[config.mk]
export PLATFORM = asap7
export DESIGN_NAME = collision_detector_flat
export DESIGN_NICKNAME = d
export VERILOG_FILES = /design/src/rtl/collision_detector_if.sv /design/src/rtl/collision_detector.sv /design/src/flat_wrapper.sv
export SDC_FILE = /design/constraint.sdc
export NUM_CORES = 1
export LEC_CHECK = 0
export ABC_AREA = 1
export BUFFER_PORTS_ARGS = -buffer_cell BUFx4_ASAP7_75t_R
export CAP_MARGIN = 0
export CORE_MARGIN = 2
export CORE_UTILIZATION = 42
export CORNER = BC
export CTS_BUF_LIST = BUFx4_ASAP7_75t_R BUFx8_ASAP7_75t_R
export CTS_CLUSTER_SIZE = 40
export DETAILED_ROUTE_END_ITERATION = 8
export PLACE_DENSITY_LB_ADDON = 0.05
export SKIP_LAST_GASP = 1
export SLEW_MARGIN = 10
export SYNTH_ARGS = -nofsm -noshare
export SYNTH_HDL_FRONTEND = slang
export SYNTH_SLANG_ARGS = --single-unit
[constraint.sdc]
# times in ps, capacitances in fF
create_clock -name clk -period 510 [get_ports clk]
set_clock_uncertainty 20 [all_clocks]
set_input_delay 153 -clock clk [delete_from_list [all_inputs] [get_ports clk]]
set_output_delay 153 -clock clk [all_outputs]
set_load 3 [all_outputs]
[src/rtl/collision_detector_if.sv]
// ---------------------------------------------------------------------------
// Module   : collision_detector_if
// Purpose  : Player/obstacle position bundle and hit outputs of collision_detector.
// Revision : 1.0  initial release
// ---------------------------------------------------------------------------
`default_nettype none

interface collision_detector_if #(
  parameter int HWIDTH      = 12,
  parameter int VWIDTH      = 12,
  parameter int OBST_LANE   = 1,
  parameter int COUNT_WIDTH = 32
);
  logic signed [HWIDTH-1:0] player_hoffset;
  logic signed [VWIDTH-1:0] player_voffset;
  logic        [1:0]        player_lane;
  logic signed [HWIDTH-1:0] obst_hoffset;
  logic signed [VWIDTH-1:0] obst_voffset;
  logic        [1:0]        obst_lane [OBST_LANE];
  logic [COUNT_WIDTH-1:0]   count;
  logic                     despawn;

  modport master (
    output player_hoffset, player_voffset, player_lane,
    output obst_hoffset, obst_voffset, obst_lane,
    input  count, despawn
  );

  modport slave (
    input  player_hoffset, player_voffset, player_lane,
    input  obst_hoffset, obst_voffset, obst_lane,
    output count, despawn
  );
endinterface

`default_nettype wire

[src/rtl/collision_detector.sv]
// ---------------------------------------------------------------------------
// Module   : collision_detector
// Purpose  : Per-frame player/sprite hit detector with saturating hit count
//            and one-frame despawn pulse. Optional macro COLLISION_HCHECK_EN
//            adds a horizontal distance check.
// Revision : 1.0  initial release
// ---------------------------------------------------------------------------
`default_nettype none

module collision_detector #(
  parameter int HWIDTH       = 12,
  parameter int VWIDTH       = 12,
  parameter int POS_MISMATCH = 40,
  parameter int OBST_LANE    = 1,
  parameter int COUNT_WIDTH  = 32
) (
  input  logic                clk,
  input  logic                rst_n,
  collision_detector_if.slave bus
);

  localparam int VW_EXT = VWIDTH + 1;
  localparam logic [VWIDTH:0] V_TOL = VW_EXT'(POS_MISMATCH);
  localparam logic [COUNT_WIDTH-1:0] COUNT_ONE = COUNT_WIDTH'(1);
  localparam logic [COUNT_WIDTH-1:0] COUNT_MAX = {COUNT_WIDTH{1'b1}};

  logic [OBST_LANE-1:0]    lane_hit;
  logic                    lane_match;
  logic signed [VWIDTH:0]  pv_ext;
  logic signed [VWIDTH:0]  ov_ext;
  logic signed [VWIDTH:0]  dv_diff;
  logic        [VWIDTH:0]  dv_abs;
  logic                    near_v;
  logic                    near_h;
  logic                    near;
  logic                    hit;
  logic                    hit_event;

  logic                    hit_prev_d, hit_prev_q;
  logic [COUNT_WIDTH-1:0]  count_d, count_q;
  logic                    despawn_d, despawn_q;

  // Lane 3 is the "no lane" code and must never match, even against itself.
  for (genvar gi = 0; gi < OBST_LANE; gi++) begin : g_lane
    assign lane_hit[gi] = (bus.player_lane != 2'd3) &&
                          (bus.obst_lane[gi] == bus.player_lane);
  end

  assign lane_match = |lane_hit;

  // One extra bit keeps the difference exact at the extremes of the range.
  assign pv_ext  = {bus.player_voffset[VWIDTH-1], bus.player_voffset};
  assign ov_ext  = {bus.obst_voffset[VWIDTH-1], bus.obst_voffset};
  assign dv_diff = ov_ext - pv_ext;
  assign dv_abs  = dv_diff[VWIDTH] ? $unsigned(-dv_diff) : $unsigned(dv_diff);
  assign near_v  = (dv_abs <= V_TOL);

`ifdef COLLISION_HCHECK_EN
  localparam int HW_EXT = HWIDTH + 1;
  localparam logic [HWIDTH:0] H_TOL = HW_EXT'(POS_MISMATCH);

  logic signed [HWIDTH:0] ph_ext;
  logic signed [HWIDTH:0] oh_ext;
  logic signed [HWIDTH:0] dh_diff;
  logic        [HWIDTH:0] dh_abs;

  assign ph_ext  = {bus.player_hoffset[HWIDTH-1], bus.player_hoffset};
  assign oh_ext  = {bus.obst_hoffset[HWIDTH-1], bus.obst_hoffset};
  assign dh_diff = oh_ext - ph_ext;
  assign dh_abs  = dh_diff[HWIDTH] ? $unsigned(-dh_diff) : $unsigned(dh_diff);
  assign near_h  = (dh_abs <= H_TOL);
`else
  logic [2*HWIDTH-1:0] unused_hoffsets;

  assign unused_hoffsets = {bus.player_hoffset, bus.obst_hoffset};
  assign near_h          = 1'b1;
`endif

  assign near = near_v & near_h;
  assign hit  = lane_match & near;

  always_comb begin
    hit_prev_d = hit;
    hit_event  = hit & ~hit_prev_q;
    count_d    = count_q;
    despawn_d  = hit_event;
    // Saturate rather than wrap so a long run never reports a tiny score.
    if (hit_event && (count_q != COUNT_MAX)) begin
      count_d = count_q + COUNT_ONE;
    end
  end

  always_ff @(posedge clk) begin
    if (!rst_n) begin
      hit_prev_q <= 1'b0;
      count_q    <= '0;
      despawn_q  <= 1'b0;
    end else begin
      hit_prev_q <= hit_prev_d;
      count_q    <= count_d;
      despawn_q  <= despawn_d;
    end
  end

  assign bus.count   = count_q;
  assign bus.despawn = despawn_q;

endmodule

`default_nettype wire

[src/flat_wrapper.sv]
// flat-port wrapper written by rule: the top's interface ports become plain ports
module collision_detector_flat 
#(
  parameter int HWIDTH       = 12,
  parameter int VWIDTH       = 12,
  parameter int POS_MISMATCH = 40,
  parameter int OBST_LANE    = 1,
  parameter int COUNT_WIDTH  = 32
)
  (clk, rst_n, bus_player_hoffset, bus_player_voffset, bus_player_lane, bus_obst_hoffset, bus_obst_voffset, bus_obst_lane, bus_count, bus_despawn);
  collision_detector_if #(.HWIDTH(HWIDTH), .VWIDTH(VWIDTH), .OBST_LANE(OBST_LANE), .COUNT_WIDTH(COUNT_WIDTH)) bus_i ();
  input  logic clk;
  input  logic rst_n;
  input wire logic [$bits(bus_i.player_hoffset)-1:0] bus_player_hoffset;
  input wire logic [$bits(bus_i.player_voffset)-1:0] bus_player_voffset;
  input wire logic [$bits(bus_i.player_lane)-1:0] bus_player_lane;
  input wire logic [$bits(bus_i.obst_hoffset)-1:0] bus_obst_hoffset;
  input wire logic [$bits(bus_i.obst_voffset)-1:0] bus_obst_voffset;
  input wire logic [$bits(bus_i.obst_lane)-1:0] bus_obst_lane;
  output wire logic [$bits(bus_i.count)-1:0] bus_count;
  output wire logic [$bits(bus_i.despawn)-1:0] bus_despawn;
  assign bus_i.player_hoffset = bus_player_hoffset;
  assign bus_i.player_voffset = bus_player_voffset;
  assign bus_i.player_lane = bus_player_lane;
  assign bus_i.obst_hoffset = bus_obst_hoffset;
  assign bus_i.obst_voffset = bus_obst_voffset;
  assign bus_i.obst_lane = {>>{bus_obst_lane}};
  assign bus_count = bus_i.count;
  assign bus_despawn = bus_i.despawn;
  collision_detector #(.HWIDTH(HWIDTH), .VWIDTH(VWIDTH), .POS_MISMATCH(POS_MISMATCH), .OBST_LANE(OBST_LANE), .COUNT_WIDTH(COUNT_WIDTH)) u_core (.clk(clk), .rst_n(rst_n), .bus(bus_i));
endmodule
Word-level counts from Yosys, hierarchy flattened
Cells that the tools add are included.

Register bits: 34. Bits in latches: 0. Memory bits (writable): 0. Memory bits (read-only): 0. Input bits: 54. Output and inout port bits: 33. Memories kept: 0.

$add $sub $neg: 3. Multipliers: 0. Divide/modulo/power cells: 0. $lt $le $gt $ge: 1. Eq/ne operators: 3. Shifts and indexed selects: 0. Mux-type cells: 1. Bitwise gates (word level): 3. Reduce and logical (&&, ||, !) cells: 2.

Operator list (number): $add A32 B1 Y32 const B (1); $ne A32 B32 Y1 const B (1); $le A13 B6 Y1 const B (1); $mux W13 (1); $neg A13 Y13 (1); $sub A12 B12 Y13 (1); $and A1 B1 Y1 (2); $eq A2 B2 Y1 (1); $logic_and A1 B1 Y1 (2); $ne A2 B2 Y1 const B (1); $not A1 Y1 (1).

Depth between registers and ports, before layout
Word-level depth: 7. Mapped depth: 22.

Worst setup path before layout
OpenSTA, ideal clock, no wires.

Path kind: in2reg. From: input port bus_obst_voffset[5]. To: register u_core.count_q[31] (netlist: u_core.bus.count[31]). Setup time: 11.4 ps. Data arrival time: 461.5 ps. Required time: 478.6 ps. Slack: 17.1 ps. Stages on the path: 21. Cells stage by stage: XNOR2x2 -> NAND2x2 -> NOR2x1 -> NAND2x2 -> INVx2 -> NOR2x1 -> OAI21x1 -> AO221x1 -> OAI21x1 -> FAx1 -> BUFx2 -> MAJx2 -> AOI21x1 -> NAND2x1 -> NAND2x1 -> INVx1 -> NAND2x1 -> NOR3x2 -> BUFx6f -> NAND2x1 -> OAI22x1.

Cells in the longest elaborated chain, start to end: 7.

Ends and longest elaborated chain: from (decl) (line flat_wrapper.sv:18) `input wire logic [$bits(bus_i.obst_voffset)-1:0] bus_obst_voffset;`; $sub A12 B12 Y13 * (line collision_detector.sv:54) `assign dv_diff = ov_ext - pv_ext;`; $neg A13 Y13 (line collision_detector.sv:55) `assign dv_abs = dv_diff[VWIDTH] ? $unsigned(-dv_diff) : $unsigned(dv_diff);`; $mux W13 * (line collision_detector.sv:55); $le A13 B6 Y1 * (line collision_detector.sv:56) `assign near_v = (dv_abs <= V_TOL);`; $and A1 B1 Y1 * (line collision_detector.sv:80) `assign hit = lane_match & near;`; $and A1 B1 Y1 * (line collision_detector.sv:84) `hit_event = hit & ~hit_prev_q;`; $logic_and A1 B1 Y1 * (line collision_detector.sv:88) `if (hit_event && (count_q != COUNT_MAX)) begin`; to (signal assigned) (line collision_detector.sv:100) `count_q <= count_d;`; to (decl) (line collision_detector.sv:40) `logic [COUNT_WIDTH-1:0] count_d, count_q;`.

Mark *: on every way between the ends. The rest lies on a longest branch, timed or not. A chain may end at the register's enable or synchronous reset.

Worst setup path after layout
From: input port bus_obst_voffset[6]. To: register u_core.count_q[14] (netlist: u_core.bus.count[14]).

Same word-level chain as after synthesis.

==> impl_metrics.tcl <==
set metrics [dict create \
    required_ps 523 \
    clock_latency_ps 41 \
    htreeDepth 2 \
    drt-initial-drc-count 29 \
    netlist_area_sq_um 50.83 \
    arrival_ps 481 \
    status "complete, no violations" \
    leakagePower_nw 41.68 \
    cts_tree "built" \
    clock_sinks 34 \
    combPwrFrac_pct 37.8 \
    hold_path_class "reg2reg" \
    drc 0 \
    ys_seq_area_share_pct 19.51 \
    cpPeakStageDelay_ps 28 \
    power_density_nw_per_um2 4360 \
    power.switching_mw 0.08853 \
    clk_pin_slew_worst_paths_ps 15 \
    hpwlAfterDp_um 768 \
    post-route-min-period_ps 467.5 \
    grt_pass1_wl_um 1513 \
    dieArea_sq_um 225.0 \
    vias_per_cell 5.882 \
    layout.nets 558 \
    finalCritPeriodShare_pct 91.66 \
    area_growth_pct 21.17 \
    cts_buffers 5 \
    whs_endpoint "u_core.bus.count[31]" \
    vias 3429 \
    fill_cells 683 \
    synth_top_area_share_pct 19.51 \
    start_util_pct 43.14 \
    regArea_sq_um 9.914 \
    path_cells "BUFx4 > XNOR2x2 > NAND2x2 > NOR2x1 > NAND2x2 > INVx2 > NOR2x1 > OAI21x1 > AO221x1 > OAI21x1 > FAx1 > BUFx6f > MAJx2 > AOI21x1 > NAND2x1 > NAND2x1 > INVx1 > NAND2x1 > NOR3x2 > BUFx6f > AO21x1 > NOR2x1" \
    track_usage_pct 4.989 \
    critPathLaunchType "input port" \
    crit_family "simple AND/OR/NAND/NOR gates" \
    rr_worst_depth 14 \
    tightest_slew_ps 116.3 \
    synth_area_leader_cell "DFFHQNx1" \
    cts_setup_buffers 0 \
    root_buffer "BUFx4" \
    overflow 0 \
    die_h_um 15 \
    max_freq_mhz 2139 \
    worstSetupPathType "in2reg" \
    cap_violations 0 \
    vdd_drop_max_mv 2.106 \
    p_seq_share_pct 37.6 \
    wl_um 904 \
    final_antenna_net_count 0 \
    post_cts_resized 0 \
    portBuffers 62 \
    cp-end-kind "flip-flop" \
    hold_depth 1 \
    preCtsSetupSlack_ps -4.048 \
    gp_congestion 0.5206 \
    syn-instance-count 417 \
    layout-drive-gt1-share_pct 37.38 \
    swShare_pct 32.97 \
    rr_startpoint "u_core.bus.count[0]" \
    dr.pass1.iters 3 \
    grt_max_degree 26 \
    fin_ws_ps 42.54 \
    ys_warn_count 1 \
    boundaryPins 87 \
    synth_fp_nets 472 \
    cts_hold_buf 0 \
    grt_pass1_vias 3349 \
    holdCritStartpoint "u_core.bus.count[31]" \
    p_total_mw 0.2685 \
    clock_path_buffers 2 \
    rows 40 \
    multi_input_area_sq_um 35.25 \
    slowest_stage "XNOR2x2" \
    max_slew_margin_pct 63.65 \
    setup_viol 0 \
    p_int_mw 0.1799 \
    core_sq_um 117.8 \
    power_frac_clock_pct 24.5 \
    worstPathMaxFanout 13 \
    antenna_cells 0 \
    rsz0062_at_grt "false" \
    postSynthAreaPerCell_sq_um 0.1219 \
    placedCellCount 576 \
    die_w_um 15 \
    critPathBufInv 5 \
    synth-seq-cells 34 \
    hold_viol 0 \
    r2r_end "u_core.bus.count[4]" \
    synth.area.top_cells "DFFHQNx1, AOI21x1, NAND3x1" \
    regToRegSetupSlack_ps 134 \
    slew_viol_final 0 \
    wl_per_cell_um 1.551 \
    yosysUniqueCellTypes 37 \
    final_cells 583 \
]
-- synthesized netlist by cell type, drive strengths merged --
| library cell | count |
|---|---|
| AND2 | 13 |
| AND3 | 15 |
| AND4 | 4 |
| AO21 | 6 |
| AO221 | 1 |
| AOI21 | 46 |
| BUF | 16 |
| DFFHQN | 34 |
| FA | 1 |
| INV | 76 |
| MAJ | 3 |
| NAND2 | 43 |
| NAND3 | 32 |
| NOR2 | 32 |
| NOR3 | 4 |
| OA21 | 5 |
| OA211 | 1 |
| OAI21 | 42 |
| OAI22 | 1 |
| OR3 | 1 |
| XNOR2 | 13 |
| XOR2 | 28 |
-- kinds of logic after synthesis --
group,count (synthesis),synth area share (%)
adder cells (fa/ha/maj),4,1.176
AO/OA/AOI/OAI,102,23.03
XOR/XNOR,41,13.05
AND/OR/NAND/NOR,144,32.10
buffers and inverters,92,11.13
flip-flops,34,19.51
-- worst register-to-register path: stages, from the launching register on --
cell and delay [ps]:
DFFHQNx1 50, NOR2x1 19, AND2x4 20, NAND2x2 11, NOR2x2 12, NAND2x2 12
NOR2x1 15, NAND2x2 15, NOR2x2 15, AND3x4 27, AND3x2 17, NAND2x2 50
INVx4 53, OAI21x1 27, AOI21x1 10
-- cells in the final DEF, fill, tap and decap left out, drive strengths merged, types with 3 or more instances in the layout --
cell and n:
AND4 4, AND3 15, OAI21 42, OA21 5
NAND2 43, DFFHQN 34, XOR2 28, AO21 6
BUF 102, NAND3 32, INV 76, NOR3 4
MAJ 3, XNOR2 13, NOR2 32, AND2 13
AOI21 46
-- state kept, by name, indices dropped and copies added (netlist names) --
register / flops
u_core.bus.count: 32
u_core.bus.despawn: 1
u_core.hit_prev_q: 1
-- through the flow --
step | setup TNS, ps | utilization [%] | cell area [sq um] | hold WS, ps
finish | 0 | 52.28 | 61.59 | 16.34
global route | 0 | 52.28 | 61.59 | 17.67
CTS | 0 | 52.28 | 61.59 | 16.49
detailed placement | -8.088 | 51.67 | 60.87 | 15.92
global placement | -4.073 | 51.67 | 60.87 | 16.03
floorplan | 0 | - | 50.83 | 14.95
-- metal layers --
metal / global-route usage, % / wire (um) / share of wire [%] / vias up
M1: - / - / - / 1488
M2: 10.10 / 355 / 39 / 1800
M3: 10.59 / 463 / 51 / 105
M4: 1.655 / 51 / 5.6 / 36
M5: 1.798 / 34 / 3.8 / 0
M6: 0 / 0 / 0 / 0
M7: 0 / 0 / 0 / -
-- power by group through the flow --
| stage | sequential, mW | combinational (mW) | clock, mW |
|---|---|---|---|
| global placement | 0.105 | 0.102 | 0 |
| finish | 0.101 | 0.102 | 0.0659 |
| detailed placement | 0.105 | 0.103 | 0 |
| global route | 0.101 | 0.107 | 0.0702 |
| CTS | 0.101 | 0.103 | 0.0674 |
| floorplan | 0.105 | 0.0779 | 0 |
-- cell type report --
class	count	share of cell area [%]
multi-input cells	291	57.24
flip-flops and latches	34	16.10
well taps	80	3.788
repair buffers	95	15.91
clock buffers	7	1.160
inverters	76	5.800
-- how the worst max path moves through the flow --
| stage | endpoint | cells past startpoint | from | slack, ps |
|---|---|---|---|---|
| global route | u_core.bus.count[14] | 22 | bus_player_voffset[6] | 28 |
| detailed placement | u_core.bus.count[27] | 22 | bus_obst_voffset[6] | -4 |
| CTS | u_core.bus.count[27] | 22 | bus_obst_voffset[6] | 45 |
| finish | u_core.bus.count[14] | 22 | bus_obst_voffset[6] | 43 |
| floorplan | u_core.bus.count[31] | 21 | bus_obst_voffset[5] | 17 |
| global placement | u_core.bus.count[27] | 22 | bus_player_voffset[6] | -3 |
(Power assumes the default switching activity.)
